## src/rtl/proc_control_if.sv

```systemverilog
// proc_control_if: run/instr request and datapath control outputs of the sequencer
interface proc_control_if;
    logic        run;
    logic [15:0] instr;
    logic [2:0]  regSelect;
    logic        regRSelect;
    logic        immSelect;
    logic [15:0] imm;
    logic [7:0]  regWrite;
    logic        aWrite;
    logic        rWrite;
    logic [1:0]  aluOp;
    logic        busy;
    logic        done;
    logic        illegal;
    logic [15:0] retired;
    modport master (
        output run, instr,
        input  regSelect, regRSelect, immSelect, imm, regWrite, aWrite, rWrite,
        input  aluOp, busy, done, illegal, retired
    );
    modport slave (
        input  run, instr,
        output regSelect, regRSelect, immSelect, imm, regWrite, aWrite, rWrite,
        output aluOp, busy, done, illegal, retired
    );
endinterface

```

## src/rtl/proc_control.sv

```systemverilog
// proc_control: multi-cycle decode sequencer driving the bus mux, ALU and register enables
module proc_control (
    input logic           clk,
    input logic           reset,
    proc_control_if.slave bus
);
    typedef enum logic [1:0] {IDLE, T1, T2, T3} state_t;
    state_t      state_q, state_d;
    logic [15:0] ir_q, ir_d, retired_q, retired_d;
    logic [3:0]  op;
    logic [2:0]  rx, ry;
    logic        alu, wr, aw, rw, dn, il;
    assign op  = ir_q[15:12];
    assign rx  = ir_q[11:9];
    assign ry  = ir_q[8:6];
    assign alu = op == 4'd2 || op == 4'd3 || op == 4'd4;
    always_comb begin
        state_d        = state_q;
        ir_d           = ir_q;
        bus.regSelect  = '0;
        bus.regRSelect = 1'b0;
        bus.immSelect  = 1'b0;
        bus.aluOp      = '0;
        wr             = 1'b0;
        aw             = 1'b0;
        rw             = 1'b0;
        dn             = 1'b0;
        il             = 1'b0;
        case (state_q)
            IDLE: begin
                state_d = bus.run ? T1 : IDLE;
                ir_d    = bus.run ? bus.instr : ir_q;
            end
            T1: begin
                state_d       = alu ? T2 : IDLE;
                bus.regSelect = alu ? rx : (op == 4'd0 ? ry : 3'd0);
                bus.immSelect = op == 4'd1;
                aw            = alu;
                wr            = op == 4'd0 || op == 4'd1;
                dn            = !alu;
                il            = !alu && op > 4'd1;
            end
            T2: begin
                state_d       = T3;
                bus.regSelect = ry;
                bus.aluOp     = 2'(op - 4'd2);
                rw            = 1'b1;
            end
            default: begin
                state_d        = IDLE;
                bus.regRSelect = 1'b1;
                wr             = 1'b1;
                dn             = 1'b1;
            end
        endcase
        // reset blocks every write so an interrupted instruction leaves no trace
        bus.regWrite = (wr && !reset) ? 8'(1) << rx : '0;
        bus.aWrite   = aw && !reset;
        bus.rWrite   = rw && !reset;
        bus.done     = dn && !reset;
        bus.illegal  = il && !reset;
        bus.busy     = state_q != IDLE;
        bus.imm      = {{8{ir_q[7]}}, ir_q[7:0]};
        bus.retired  = retired_q;
        retired_d    = reset ? '0 : retired_q + 16'(bus.done);
        state_d      = reset ? IDLE : state_d;
        ir_d         = reset ? '0 : ir_d;
    end
    always_ff @(posedge clk) begin
        state_q   <= state_d;
        ir_q      <= ir_d;
        retired_q <= retired_d;
    end
endmodule

```

## src/flat_wrapper.sv

```systemverilog
// flat-port wrapper written by rule: the top's interface ports become plain ports
module proc_control_flat 
  (clk, reset, bus_run, bus_instr, bus_regSelect, bus_regRSelect, bus_immSelect, bus_imm, bus_regWrite, bus_aWrite, bus_rWrite, bus_aluOp, bus_busy, bus_done, bus_illegal, bus_retired);
  proc_control_if bus_i ();
  input logic clk;
  input logic reset;
  input wire logic [$bits(bus_i.run)-1:0] bus_run;
  input wire logic [$bits(bus_i.instr)-1:0] bus_instr;
  output wire logic [$bits(bus_i.regSelect)-1:0] bus_regSelect;
  output wire logic [$bits(bus_i.regRSelect)-1:0] bus_regRSelect;
  output wire logic [$bits(bus_i.immSelect)-1:0] bus_immSelect;
  output wire logic [$bits(bus_i.imm)-1:0] bus_imm;
  output wire logic [$bits(bus_i.regWrite)-1:0] bus_regWrite;
  output wire logic [$bits(bus_i.aWrite)-1:0] bus_aWrite;
  output wire logic [$bits(bus_i.rWrite)-1:0] bus_rWrite;
  output wire logic [$bits(bus_i.aluOp)-1:0] bus_aluOp;
  output wire logic [$bits(bus_i.busy)-1:0] bus_busy;
  output wire logic [$bits(bus_i.done)-1:0] bus_done;
  output wire logic [$bits(bus_i.illegal)-1:0] bus_illegal;
  output wire logic [$bits(bus_i.retired)-1:0] bus_retired;
  assign bus_i.run = bus_run;
  assign bus_i.instr = bus_instr;
  assign bus_regSelect = bus_i.regSelect;
  assign bus_regRSelect = bus_i.regRSelect;
  assign bus_immSelect = bus_i.immSelect;
  assign bus_imm = bus_i.imm;
  assign bus_regWrite = bus_i.regWrite;
  assign bus_aWrite = bus_i.aWrite;
  assign bus_rWrite = bus_i.rWrite;
  assign bus_aluOp = bus_i.aluOp;
  assign bus_busy = bus_i.busy;
  assign bus_done = bus_i.done;
  assign bus_illegal = bus_i.illegal;
  assign bus_retired = bus_i.retired;
  proc_control u_core (.clk(clk), .reset(reset), .bus(bus_i));
endmodule
```

## config.mk

```make
export PLATFORM = ihp-sg13g2
export DESIGN_NAME = proc_control_flat
export DESIGN_NICKNAME = d
export VERILOG_FILES = /design/src/rtl/proc_control_if.sv /design/src/rtl/proc_control.sv /design/src/flat_wrapper.sv
export SDC_FILE = /design/constraint.sdc
export NUM_CORES = 1
export LEC_CHECK = 0
export BUFFER_PORTS_ARGS = -buffer_cell sg13g2_buf_4
export CAP_MARGIN = 40
export CELL_PAD_IN_SITES_DETAIL_PLACEMENT = 0
export CELL_PAD_IN_SITES_GLOBAL_PLACEMENT = 1
export CORE_UTILIZATION = 43
export CTS_BUF_LIST = sg13g2_buf_4 sg13g2_buf_8
export DETAILED_ROUTE_END_ITERATION = 8
export GPL_TIMING_DRIVEN = 0
export PLACE_DENSITY_LB_ADDON = 0.1
export SYNTH_ARGS = -nofsm -noshare
export SYNTH_HDL_FRONTEND = slang
export SYNTH_SLANG_ARGS = --single-unit
```

## constraint.sdc

```tcl
create_clock -name clk -period 2.7 [get_ports clk]
set_clock_uncertainty 0.15 [all_clocks]
set_input_delay 0 -clock clk [delete_from_list [all_inputs] [get_ports clk]]
set_output_delay 0 -clock clk [all_outputs]
set_load 0.01 [all_outputs]
```

After elaboration in Yosys (flattened, before gate mapping). Index checks and enable logic that the tools add are counted.

Output and inout bits: 52. Register bits after elaboration: 34. Input bits: 19. Logic and storage cells: 45.

Mux-type cells: 15. Add/subtract/negate cells: 2. Reductions and logical operators: 17. Shifts and indexed selects: 1. Magnitude comparators: 1. Eq/ne operators: 6.

Operator list (count): $add A16 B1 Y16 (1); $eq A4 B2 Y1 const B (2); $mux W8 (1); $shl A1 B3 Y8 const A (1); $logic_and A1 B1 Y1 (6); $mux W1 (6); $mux W3 (2); $pmux W2 S3 (1); $pmux W3 S2 (1); $eq A4 B1 Y1 const B (1); $eq A4 B3 Y1 const B (1); $gt A4 B1 Y1 const B (1); $logic_not A4 Y1 (1); $mux W2 (2); $pmux W1 S2 (2); $logic_or A1 B1 Y1 (3); $reduce_or A3 Y1 (1); $eq A2 B1 Y1 const B (1); $eq A2 B2 Y1 const B (1); $logic_not A1 Y1 (2); $logic_not A2 Y1 (1); $reduce_and A2 Y1 (1); $reduce_bool A2 Y1 (1); $reduce_or A2 Y1 (1); $sub A2 B2 Y2 const B (1).

Logic depth before layout (Yosys ltp). Gate-level depths: netlist of the first run.

Word-level depth: 7. Gate-level depth with buffers: 7.

Worst setup path after synthesis of the first run. OpenSTA, ideal clock, no wires.

Path type: register -> register. From: register u_core.retired_q[1], in the netlist u_core.bus.retired[1]. To: register u_core.retired_q[14], in the netlist u_core.bus.retired[14]. Stages on the path, launching flop included: 6. Setup slack: 1.448 ns. Data arrival time: 0.980 ns. Data required time: 2.428 ns. Library setup time: 0.122 ns. Cells stage by stage: dfrbpq_1 and3_1 buf_8 nand3_1 nor4_1 mux2_1.

Longest elaborated chain between the ends: 1.

RTL lines: start: declaration (line proc_control.sv:9) `logic [15:0] ir_q, ir_d, retired_q, retired_d;`; start signal: assignment (line proc_control.sv:72) `retired_q <= retired_d;`; $add A16 B1 Y16 (line proc_control.sv:65) `retired_d = reset ? '0 : retired_q + 16'(bus.done);`.

No other way between the ends. A chain may end at the register's enable or synchronous reset.

Worst setup path in the final report of the first run.
From: register u_core.state_q[1]. To: register u_core.retired_q[11], in the netlist u_core.bus.retired[11].

Longest elaborated chain between the ends: 5. Elaborated cells between the ends (all ways): 7. Classes of those cells: add/sub: 1; eq/ne: 2; mux: 1; reduce/logical: 3.

RTL lines: start: declaration (line proc_control.sv:8) `state_t state_q, state_d;`; start signal: assignment (line proc_control.sv:70) `state_q <= state_d;`; $eq A2 B2 Y1 or $logic_not A2 Y1 (tied branches) (line proc_control.sv:29) `case (state_q)`; $reduce_or A2 Y1 (no source line); $pmux W1 S2 (*) (line proc_control.sv:29); $logic_and A1 B1 Y1 (*) (line proc_control.sv:60) `bus.done = dn && !reset;`; $add A16 B1 Y16 (*) (line proc_control.sv:65).

Every way passes the cells marked *; elsewhere a longest branch is shown, timed or not.

==> results of run 1 <==
==> timing repair <==
action | CTS | global route
resized for setup | 0 | 0
endpoints found under the hold margin | 18 | 0
endpoints found under the setup margin | 0 | 0
hold buffers | 18 | 0
==> layout by cell type, fill, tap and decap left out <==
cell,n
and3_1,2
o21ai_1,5
nor2_2,1
inv_1,22
dlygate4sd3_1,18
nand2_1,36
nand3b_1,2
nand3_1,8
a21o_1,2
nor2b_1,11
tiehi,34
nor3_1,12
nor4_1,9
buf_4,79
nand4_1,8
and4_1,2
mux2_1,15
buf_2,3
nor2_1,23
dfrbpq_1,34
a21oi_1,22
and4_2,1
buf_8,2
nand2b_1,1
or2_1,1
buf_1,37
and2_1,3
==> worst register-to-register path: cells and delay by family (launching register included) <==
family	cells	stage delay [ps]
buffers and inverters	5	640
multiplexers	1	200
AND/OR/NAND/NOR	3	440
flip-flops	1	190
==> layer usage <==
| metal | routed length (um) | global-route usage, % | vias to the layer above |
|---|---|---|---|
| Metal4 | 215 | 0.208 | 0 |
| Metal5 | 0 | 0 | - |
| Metal1 | - | - | 1091 |
| Metal3 | 3850 | 12.4 | 34 |
| Metal2 | 4240 | 18.3 | 836 |
==> cells by family after synthesis <==
family,share of synthesized area [%]
other cells,0.202
simple gates,29.1
flops,46.3
compound gates,7.51
buf+inv,9.33
mux,7.56
==> power by group through the flow <==
| stage | Clock [uW] | Combinational [uW] | Sequential [uW] |
|---|---|---|---|
| 3_5_place_dp | 0 | 117 | 720 |
| 6_report | 251 | 135 | 712 |
| 2_1_floorplan | 0 | 57.8 | 717 |
| 3_3_place_gp | 0 | 110 | 720 |
| 4_1_cts | 260 | 134 | 711 |
| 5_1_grt | 281 | 149 | 712 |
==> per-stage QoR <==
| step | total power, uW | instance area [um2] |
|---|---|---|
| floorplan | 775 | 3840 |
| global placement | 830 | 4850 |
| detailed placement | 837 | 4950 |
| CTS | 1110 | 5410 |
| global route | 1140 | 5410 |
| finish | 1100 | 5410 |
==> worst min path at each step <==
stage                    from             end  depth (start not counted)
2_1_floorplan    bus_instr[0]  u_core.ir_q[0]                          2
3_3_place_gp     bus_instr[3]  u_core.ir_q[3]                          3
3_5_place_dp     bus_instr[7]  u_core.ir_q[7]                          3
4_1_cts        u_core.ir_q[2]  u_core.ir_q[2]                          2
5_1_grt          bus_instr[3]  u_core.ir_q[3]                          4
6_report       u_core.ir_q[2]  u_core.ir_q[2]                          2
==> Yosys cell counts <==
library cell	instances	area share, %
buf_8	2	1.3
nor2_1	23	4.6
nor2_2	1	0.30
inv_1	16	2.4
and2_1	3	0.76
nand4_1	8	2.4
mux2_1	15	7.6
dfrbpq_1	34	46
and4_1	2	0.81
a21oi_1	22	5.5
buf_1	24	4.8
nand3_1	8	2.0
buf_2	3	0.76
a21o_1	2	0.71
and4_2	1	0.45
nor3_1	12	3.0
nor2b_1	11	2.8
or2_1	1	0.25
tiehi	1	0.20
and3_1	2	0.71
nand2_1	36	7.3
o21ai_1	5	1.3
nand3b_1	2	0.71
nand2b_1	1	0.25
nor4_1	9	2.7
==> registers in the layout, summed over array words and instances, names as in the netlist <==
signal	flops
u_core.bus.retired	16
u_core.state_q	2
u_core.ir_q	16
==> layout make-up <==
cell class | instances | area share [%]
clock inverter | 6 | 0.604
inverter | 16 | 1.61
tie | 34 | 4.57
multi-input combinational | 164 | 29.4
buffer | 29 | 4.60
timing repair buffer | 101 | 26.0
clock buffer | 9 | 2.42
sequential | 34 | 30.8
==> reports/results.txt, run 1 <==
Final nets = 408
P_sw = 197 uW
LEAKAGE = 0.193 uW
Synth cell types = 25
cells after synthesis = 244
TNS Setup = 0 ps
slew margin rel. = 88.9%
Vias/cell = 4.99
Tot GR Track Use = 7.57%
Tcrit/Tclk final = 64.0%
Vias = 1961
Clock Path Buffers = 2
pwr/cell area = 203 mW/mm2
Max VDD drop = 0.00148 V
sequential power share = 64.9%
Int Power = 900 uW
Reg2Reg Setup Slack = 970 ps
Layout Area Growth over Synthesis = 50.2%
H-tree depth = 3
TAP cells = 0
Initial Util = 45.4%
RSZ-0062 raised after global routing = no
Critical Path RT = 2660 ps
CP startpoint kind = flip-flop
Die Width = 126 um
clock sink count = 34
Final Hold Vio Count = 0
Seq/Total Area, Yosys = 46.3%
family with the most delay on the worst path = buffers and inverters
Slew Limit Fails = 0
most used cell, CP = buf_1
share of cells above drive strength 1 = 21.9%
Worst setup endpoint = u_core.bus.retired[11]
DR WL/cell = 21.1 um
worst r2r path cells = 9
# Max-Cap Violations = 0
min Tclk post-route = 1730 ps
CP max stage delay = 230 ps
Core Util, Final = 68.2%
initial drt markers = 74
Comb power frac = 12.3%
worst-skew pair later-pin latency = 220 ps
number of global-route vias before repair = 2128
antenna violations before repair = 0
Worst Path Buf+Inv = 5
Fill cells = 418
worst setup path class = flip-flop to flip-flop
# rows = 23
R2R Path Start = u_core.state_q[1]
CTS tree = built
hold slack = 147 ps
Hold Crit Class = flip-flop to flip-flop
Reg area = 0.00167 mm2
PortBufs = 70
Placed Cells = 360
# diodes = 0
# IOs = 71
Crit Path Max Fanout = 8
status = finished, final reports clean
global-route wire length before repair = 13.4 mm
syn avg cell area = 14.7 um2
total iterations of the first detailed-routing run = 4
Finished Layout Cells = 393
Highest Clock Rate = 579 MHz
die height = 126 um
final worst slack = 973 ps
setup bufs post-CTS = 0
Worst setup EP type = flip-flop
cells along the critical path = buf_8, buf_1, nor2_2, buf_1, and3_1, buf_2, buf_1, nor4_1, mux2_1
slowest stage cell, crit path = nor4_1
CTS Root Cell = buf_4
Yosys reg bits = 34
Warnings, synthesis = 1
Die ar. = 0.0160 mm2
area of the multi-input gates = 0.00159 mm2
CP arrival = 1690 ps
post-route DRC violation count = 0
Crit. path cell count = 9
worst slack at placement = 989 ps
total wire length = 8.30 mm
max-fanout violation count = 0
final setup fails = 0
CTS Buf Count = 9
GRT overflow = 0
reg-to-reg endpoint = u_core.bus.retired[11]
Reg clk slew, reported paths = 40 ps
Critical Path Source = u_core.state_q[1]
post-route ant nets = 0
Worst Tran Pin Value = 279 ps
synthesized area = 0.00360 mm2
Post-DP HPWL = 6.47 mm
switch share = 18.0%
GPL Wtd Cong = 0.491
Core Box Area = 0.00793 mm2
largest net degree at the start of global routing = 9
clock power share = 22.8%
(Power assumes the default switching activity.)
==> run 2: changes to the inputs <==
--- a/config.mk
+++ b/config.mk
@@ -5,11 +5,12 @@
 export SDC_FILE = /design/constraint.sdc
 export NUM_CORES = 1
 export LEC_CHECK = 0
+export ABC_AREA = 1
 export BUFFER_PORTS_ARGS = -buffer_cell sg13g2_buf_4
 export CAP_MARGIN = 40
 export CELL_PAD_IN_SITES_DETAIL_PLACEMENT = 0
 export CELL_PAD_IN_SITES_GLOBAL_PLACEMENT = 1
-export CORE_UTILIZATION = 43
+export CORE_UTILIZATION = 39
 export CTS_BUF_LIST = sg13g2_buf_4 sg13g2_buf_8
 export DETAILED_ROUTE_END_ITERATION = 8
 export GPL_TIMING_DRIVEN = 0
==> constraint.sdc (replaced) <==
create_clock -name clk -period 1.7 [get_ports clk]
set_clock_uncertainty 0.15 [all_clocks]
set_input_delay 0 -clock clk [delete_from_list [all_inputs] [get_ports clk]]
set_output_delay 0 -clock clk [all_outputs]
set_load 0.01 [all_outputs]
==> run 2 against run 1 <==
Against the previous run:
- the flow now finishes with violations (setup timing)
- hold slack got worse by 99 ps
- largest cell class is now buffers
- combinational power rose by 81%
- clock-buffer cell count did not move
==> reports/results.txt, run 2 <==
Core Util, Final = 65.8% (-2.4 points)
GRT overflow = 0 (unchanged)
CTS tree = built
most common cell in the netlist = dfrbpq_1
Critical Path RT = 1650 ps (-1010 ps)
most frequent cells after synthesis = dfrbpq_1, inv_1, nor2_1, nor3_1, buf_1
CP startpoint kind = flip-flop
Die Width = 125 um (-1.3%)
CP arrival = 1760 ps (+70 ps)
hold slack = 48.4 ps (-99.0 ps)
Post-DP HPWL = 5.52 mm (-15%)
Synth cell types = 20 (-20%)
cells along the critical path = inv_8, nand2_2, nand2_2, nand3_1, nand4_1, nor3_2, nand4_1, buf_2, nor3_2, nand4_1, nor3_2, buf_1, o21ai_1, nor2b_1
Metal4 global-route usage = 0% (-0.21 points)
pwr/cell area = 352 mW/mm2 (+73%)
switch share = 18.4% (+0.46 points)
main combinational cell family by area after synthesis = simple AND/OR/NAND/NOR gates
status = finished with violations
DR WL/cell = 19.0 um (-9.9%)
global-route wire length before repair = 11.7 mm (-13%)
Clock Path Buffers = 2 (unchanged)
Worst Tran Pin Value = 192 ps (-87.3 ps)
clock sink count = 34 (unchanged)
Hold Crit Class = input pin to flip-flop
Initial Util = 40.5% (-4.8 points)
post-route ant nets = 0 (unchanged)
post-route DRC violation count = 0 (unchanged)
clock power share = 22.5% (-0.3 points)
die height = 125 um (-1.3%)
number of global-route vias before repair = 1851 (-13%)
Vias/cell = 4.70 (-5.8%)
Max VDD drop = 0.00323 V (+120%)
cells after synthesis = 216 (-11%)
initial drt markers = 72 (-2.7%)
LEAKAGE = 0.195 uW (+1.5%)
Yosys top cell area share = 52.9% (+6.6 points)
# IOs = 71 (unchanged)
slowest stage cell, crit path = dfrbpq_2
Metal3 usage = 9.46% (-3.0 points)
TAP cells = 0 (unchanged)
Pwr Total = 1800 uW (+64%)
Slew Limit Fails = 0 (unchanged)
sequential power share = 63.8% (-1.1 points)
Worst Path Buf+Inv = 3 (-2)
Reg2Reg Setup Slack = -110 ps (-1090 ps)
Reg clk slew, reported paths = 40 ps (about the same)
syn avg cell area = 14.6 um2 (-1.2%)
Vias = 1796 (-8.4%)
worst-skew pair later-pin latency = 220 ps (about the same)
CTS Root Cell = buf_4
PortBufs = 70 (unchanged)
Final Hold Vio Count = 0 (unchanged)
CTS Buf Count = 9 (unchanged)
Seq/Total Area, Yosys = 52.9% (+6.6 points)
Int Power = 1460 uW (+63%)
final setup fails = 5 (+5)
total iterations of the first detailed-routing run = 4 (unchanged)
Worst setup EP type = flip-flop
failing checks = setup timing
top_reg_cell synth = dfrbpq_1
Fill cells = 445 (+6.5%)
final worst slack = -114 ps (-1090 ps)
TNS Setup = -316 ps (-316 ps)
mux cell area share after synthesis = 0% (-7.6 points)
Yosys reg bits = 34 (unchanged)
# diodes = 0 (unchanged)
Tcrit/Tclk final = 107% (+43 points)
most common cell after layout, fill and taps aside = buf_4
H-tree depth = 3 (unchanged)
RSZ-0062 raised after global routing = yes
antenna violations before repair = 0 (unchanged)
largest net degree at the start of global routing = 9 (unchanged)
# Max-Cap Violations = 0 (unchanged)
# rows = 23 (unchanged)
Crit Path Max Fanout = 4 (-4)
max-fanout violation count = 0 (unchanged)
min Tclk post-route = 1810 ps (+86.8 ps)
synthesized area = 0.00315 mm2 (-13%)
family with the most delay on the worst path = simple AND/OR/NAND/NOR gates
share of cells above drive strength 1 = 26.7% (+4.8 points)
GPL Wtd Cong = 0.488 (-0.45%)
slew margin rel. = 92.3% (+3.5 points)
Layout Area Growth over Synthesis = 62.3%
grt peak-use layer = Metal2
top cells by area, synth = dfrbpq_1, nor3_1, o21ai_1
CP max stage delay = 220 ps (about the same)
worst setup path class = flip-flop to flip-flop
Final nets = 396 (-2.9%)
largest area contributor in the netlist = dfrbpq_1
worst slack at placement = -372 ps (-1360 ps)
Highest Clock Rate = 551 MHz (-4.8%)
Warnings, synthesis = 1 (unchanged)
simple-gate share of the synthesized area = 23.4% (-5.7 points)
grt Metal2 use = 19.0% (+0.64 points)
post-synthesis compound-gate area fraction = 11.2% (+3.7 points)
P_sw = 331 uW (+68%)
Core Box Area = 0.00776 mm2 (-2.1%)
Tot GR Track Use = 6.79% (-0.78 points)
total wire length = 7.27 mm (-12%)
Comb power frac = 13.7% (+1.4 points)
most frequent cells in the layout = buf_4, buf_1, inv_1, tiehi, dfrbpq_1
Die ar. = 0.0156 mm2 (-2.6%)
post-synthesis xor/xnor area fraction = 0% (unchanged)
run 2: changes by cell type in the layout (fill, tap and decap cells not counted), sizes merged, moves of 4 or more:
cell / delta
inv: +21
nand2: -18
o21ai: +16
mux2: -15
nor3: +14
nor2b: -9
nor4: -9
buf: +8
a21oi: -4
nand4: -4
run 2: path summary, 6_finish.rpt:
path,from,to,depth (start not counted)
max,u_core.ir_q[12],u_core.bus.retired[14],14
min,reset,u_core.bus.retired[6],4
max reg2reg,u_core.ir_q[12],u_core.bus.retired[14],14
min reg2reg,u_core.ir_q[1],u_core.ir_q[1],2
run 2: power groups by stage:
| stage | Combinational [uW] | Sequential, uW | Clock, uW |
|---|---|---|---|
| 6_report | 245 | 1150 | 404 |
| 3_3_place_gp | 196 | 1160 | 0 |
| 5_1_grt | 272 | 1150 | 458 |
| 4_1_cts | 241 | 1150 | 420 |
| 2_1_floorplan | 97.7 | 1160 | 0 |
| 3_5_place_dp | 206 | 1160 | 0 |
run 2: worst register-to-register path, stage delays in order, from the launching register on:
cell and delay [ps]:
dfrbpq_2 220, inv_8 30, nand2_2 30, nand2_2 50, nand3_1 70, nand4_1 180
nor3_2 110, nand4_1 110, buf_2 110, nor3_2 80, nand4_1 160, nor3_2 160
buf_1 120, o21ai_1 60, nor2b_1 50
run 2: timing repair:
action                                  4_1_cts  5_1_grt
endpoints found under the setup margin        6        7
pin swaps                                    10       12
endpoints found under the hold margin        20        0
setup buffers                                22        6
hold buffers                                 19        0
cloned                                        0        0
gates resized for setup                       4        1
run 2: area by class of cell:
cell class	instances	area [um2]	share of cell area [%]
plain buffers	22	160	3.13
clock buffers	9	131	2.56
clock inverters	7	38.1	0.746
inverters	36	227	4.44
multi-input cells	123	1100	21.6
flip-flops and latches	34	1670	32.8
tie cells	34	247	4.83
repair buffers	117	1530	30.0
run 2: per-layer routing:
layer	routed length [um]	vias to the layer above
Metal5	0	-
Metal4	152	0
Metal2	4250	768
Metal1	-	1003
Metal3	2870	25
run 2: through the flow:
| stage | area, um2 | std cells |
|---|---|---|
| global placement | 4410 | 319 |
| floorplan | 3400 | 249 |
| global route | 5110 | 382 |
| CTS | 5070 | 377 |
| finish | 5110 | 382 |
| detailed placement | 4470 | 327 |
run 2: kinds of logic after synthesis:
logic type	after synthesis
flops	34
compound gates	39
simple gates	84
other cells	1
buf+inv	58
==> run 3: changes to the inputs <==
--- a/config.mk
+++ b/config.mk
@@ -10,6 +10,7 @@
 export CAP_MARGIN = 40
 export CELL_PAD_IN_SITES_DETAIL_PLACEMENT = 0
 export CELL_PAD_IN_SITES_GLOBAL_PLACEMENT = 1
+export CORE_ASPECT_RATIO = 0.75
 export CORE_UTILIZATION = 39
 export CTS_BUF_LIST = sg13g2_buf_4 sg13g2_buf_8
 export DETAILED_ROUTE_END_ITERATION = 8
==> run 3 against run 2 <==
Against the previous run:
- the run still ends with setup timing unresolved
- critical path depth unchanged
- sequential share of layout area down 0.48 points
- sequential cell count unchanged
- setup slack better by 15 ps
- maximum frequency up 0.83%
- first-iteration DRC count down 36%
- sequential power about the same
- hold slack worse by 26 ps
- clock-buffer cell count unchanged
- global-route usage about the same
- highest routed layer unchanged
==> reports/results.txt, run 3 (same netlist as run 2, synthesis figures left out) <==
status = finished with violations
failing checks = setup timing
pwr/cell area = 348 mW/mm2 (-1.1%)
Worst setup EP type = flip-flop
Die ar. = 0.0156 mm2 (+0.42%)
Critical Path Source = u_core.ir_q[13]
R2R Path Start = u_core.ir_q[13]
sequential power share = 63.6% (-0.2 points)
cells along the critical path = inv_4, nand2_2, nand2_2, nand3_1, nand4_1, nor3_2, nand4_1, buf_2, nor3_2, nand4_1, nor3_2, nand2_2, nand2b_2, nor2b_2
Post-DP HPWL = 5.46 mm (-0.94%)
Vias/cell = 4.66 (-0.83%)
share of cells above drive strength 1 = 30.1% (+3.4 points)
Final nets = 399 (+0.76%)
most common cell after layout, fill and taps aside = buf_4
RSZ-0062 raised after global routing = yes
worst-skew pair later-pin latency = 230 ps (about the same)
CTS Buf Count = 9 (unchanged)
CP arrival = 1750 ps (about the same)
reg-to-reg endpoint = u_core.bus.retired[15]
Fill cells = 416 (-6.5%)
worst setup path class = flip-flop to flip-flop
Final Hold Vio Count = 0 (unchanged)
CP startpoint kind = flip-flop
GPL Wtd Cong = 0.490 (+0.35%)
# diodes = 0 (unchanged)
GRT overflow = 0 (unchanged)
Max VDD drop = 0.00248 V (-23%)
Core Box Area = 0.00780 mm2 (+0.51%)
slew margin rel. = 91.6% (-0.76 points)
Clock Path Buffers = 2 (unchanged)
Reg clk slew, reported paths = 40 ps (about the same)
Post-DP Area = 0.00447 mm2 (unchanged)
total wire length = 7.22 mm (-0.67%)
post-route ant nets = 0 (unchanged)
Initial Util = 40.3% (-0.21 points)
Metal2 wire length = 3.77 mm (-11%)
Critical Path RT = 1650 ps (about the same)
Comb power frac = 13.5% (-0.2 points)
initial drt markers = 46 (-36%)
slowest stage cell, crit path = dfrbpq_2
post-route cell area = 0.00519 mm2 (+1.6%)
Worst setup endpoint = u_core.bus.retired[15]
switch share = 18.8% (+0.42 points)
LEAKAGE = 0.200 uW (+2.2%)
CP max stage delay = 210 ps (about the same)
TNS Setup = -237 ps (+78.4 ps)
Pwr Total = 1800 uW (+0.50%)
number of global-route vias before repair = 1866 (+0.81%)
largest net degree at the start of global routing = 9 (unchanged)
clock sink count = 34 (unchanged)
max-fanout violation count = 0 (unchanged)
TAP cells = 0 (unchanged)
worst r2r path cells = 14 (unchanged)
Slew Limit Fails = 0 (unchanged)
final setup fails = 5 (unchanged)
# Max-Cap Violations = 0 (unchanged)
Worst Tran Pin Value = 211 ps (+19.1 ps)
# rows = 20 (-13%)
H-tree depth = 3 (unchanged)
global-route wire length before repair = 11.5 mm (-1.4%)
wire length on Metal3 = 3.37 mm (+18%)
Crit Path Max Fanout = 4 (unchanged)
PortBufs = 70 (unchanged)
min Tclk post-route = 1800 ps (-14.9 ps)
die height = 113 um (-9.6%)
Hold Crit Class = input pin to flip-flop
# IOs = 71 (unchanged)
Reg2Reg Setup Slack = -100 ps (about the same)
DR WL/cell = 18.8 um (-1.4%)
Vias = 1795 (-0.056%)
most frequent cells in the layout = buf_4, buf_1, inv_1, tiehi, dfrbpq_1
CTS Root Cell = buf_4
post-route DRC violation count = 0 (unchanged)
Int Power = 1460 uW (about the same)
Tcrit/Tclk final = 106% (-0.88 points)
Tot GR Track Use = 6.81% (+0.021 points)
Highest Clock Rate = 556 MHz (+0.83%)
final worst slack = -98.6 ps (+14.9 ps)
total iterations of the first detailed-routing run = 4 (unchanged)
Die Width = 139 um (+11%)
CTS tree = built
P_sw = 340 uW (+2.8%)
antenna violations before repair = 0 (unchanged)
Layout Area Growth over Synthesis = 64.9%
Metal4 WL = 76 um (-50%)
clock power share = 22.9% (+0.4 points)
run 3: cell count changes in the layout (fill, tap and decap cells not counted), sizes merged:
cell | before | now
buf | 129 | 132
run 3: power groups by stage:
stage | sequential, uW | combinational [uW] | clock, uW
after floorplan | 1160 | 97.7 | 0
after global placement | 1160 | 196 | 0
after detailed placement | 1160 | 206 | 0
after CTS | 1150 | 240 | 426
after global routing | 1150 | 272 | 471
final | 1150 | 244 | 413
run 3: final cells by class:
cell class | instances | area, um2 | area share [%]
sequential | 34 | 1670 | 32.3
timing repair buffer | 120 | 1560 | 30.1
multi-input combinational | 123 | 1140 | 21.9
tie | 34 | 247 | 4.76
inverter | 36 | 241 | 4.65
buffer | 22 | 160 | 3.08
clock buffer | 9 | 131 | 2.52
clock inverter | 7 | 38.1 | 0.734
run 3: worst max-delay path, delay by kind of cell, from the launching register on:
kind / cells / cell delay (ps)
AND/OR/NAND/NOR: 12 / 1180
flip-flops: 1 / 210
buffers and inverters: 2 / 150
run 3: how the worst min path moves through the flow:
stage | startpoint | end | slack, ps | cells past startpoint
final | reset | u_core.bus.retired[5] | 20 | 4
after global routing | reset | u_core.bus.retired[7] | 20 | 4
after CTS | reset | u_core.bus.retired[5] | 20 | 4
after detailed placement | bus_run | u_core.state_q[0] | 30 | 3
after global placement | bus_run | u_core.state_q[0] | 30 | 3
after floorplan | bus_run | u_core.state_q[0] | -40 | 2
run 3: what timing repair did:
item                                   CTS  global route
setup buffers                           16            13
pin swaps                               10            11
hold buffers                            19             0
gates cloned                             0             0
endpoints found under the hold margin   19             0
gates resized for setup                  7            15
setup endpoints to repair                6             8
run 3: routing by layer:
metal   part of all wire (%)  vias to the layer above  GRT usage [%]
Metal5                     0                        -              0
Metal4                   1.1                        0              0
Metal3                    47                       22           11.6
Metal2                    52                      761           16.3
Metal1                     -                     1012              -
run 3: stage by stage:
step | hold slack [ps] | utilization [%] | std cells | setup WS (ps)
global placement | 32.8 | 56.6 | 319 | -306
global route | 18.1 | 66.5 | 385 | -275
floorplan | -39.2 | - | 249 | -40.7
detailed placement | 32.3 | 57.3 | 327 | -332
CTS | 20.3 | 64.9 | 375 | -197
finish | 22.4 | 66.5 | 385 | -98.6
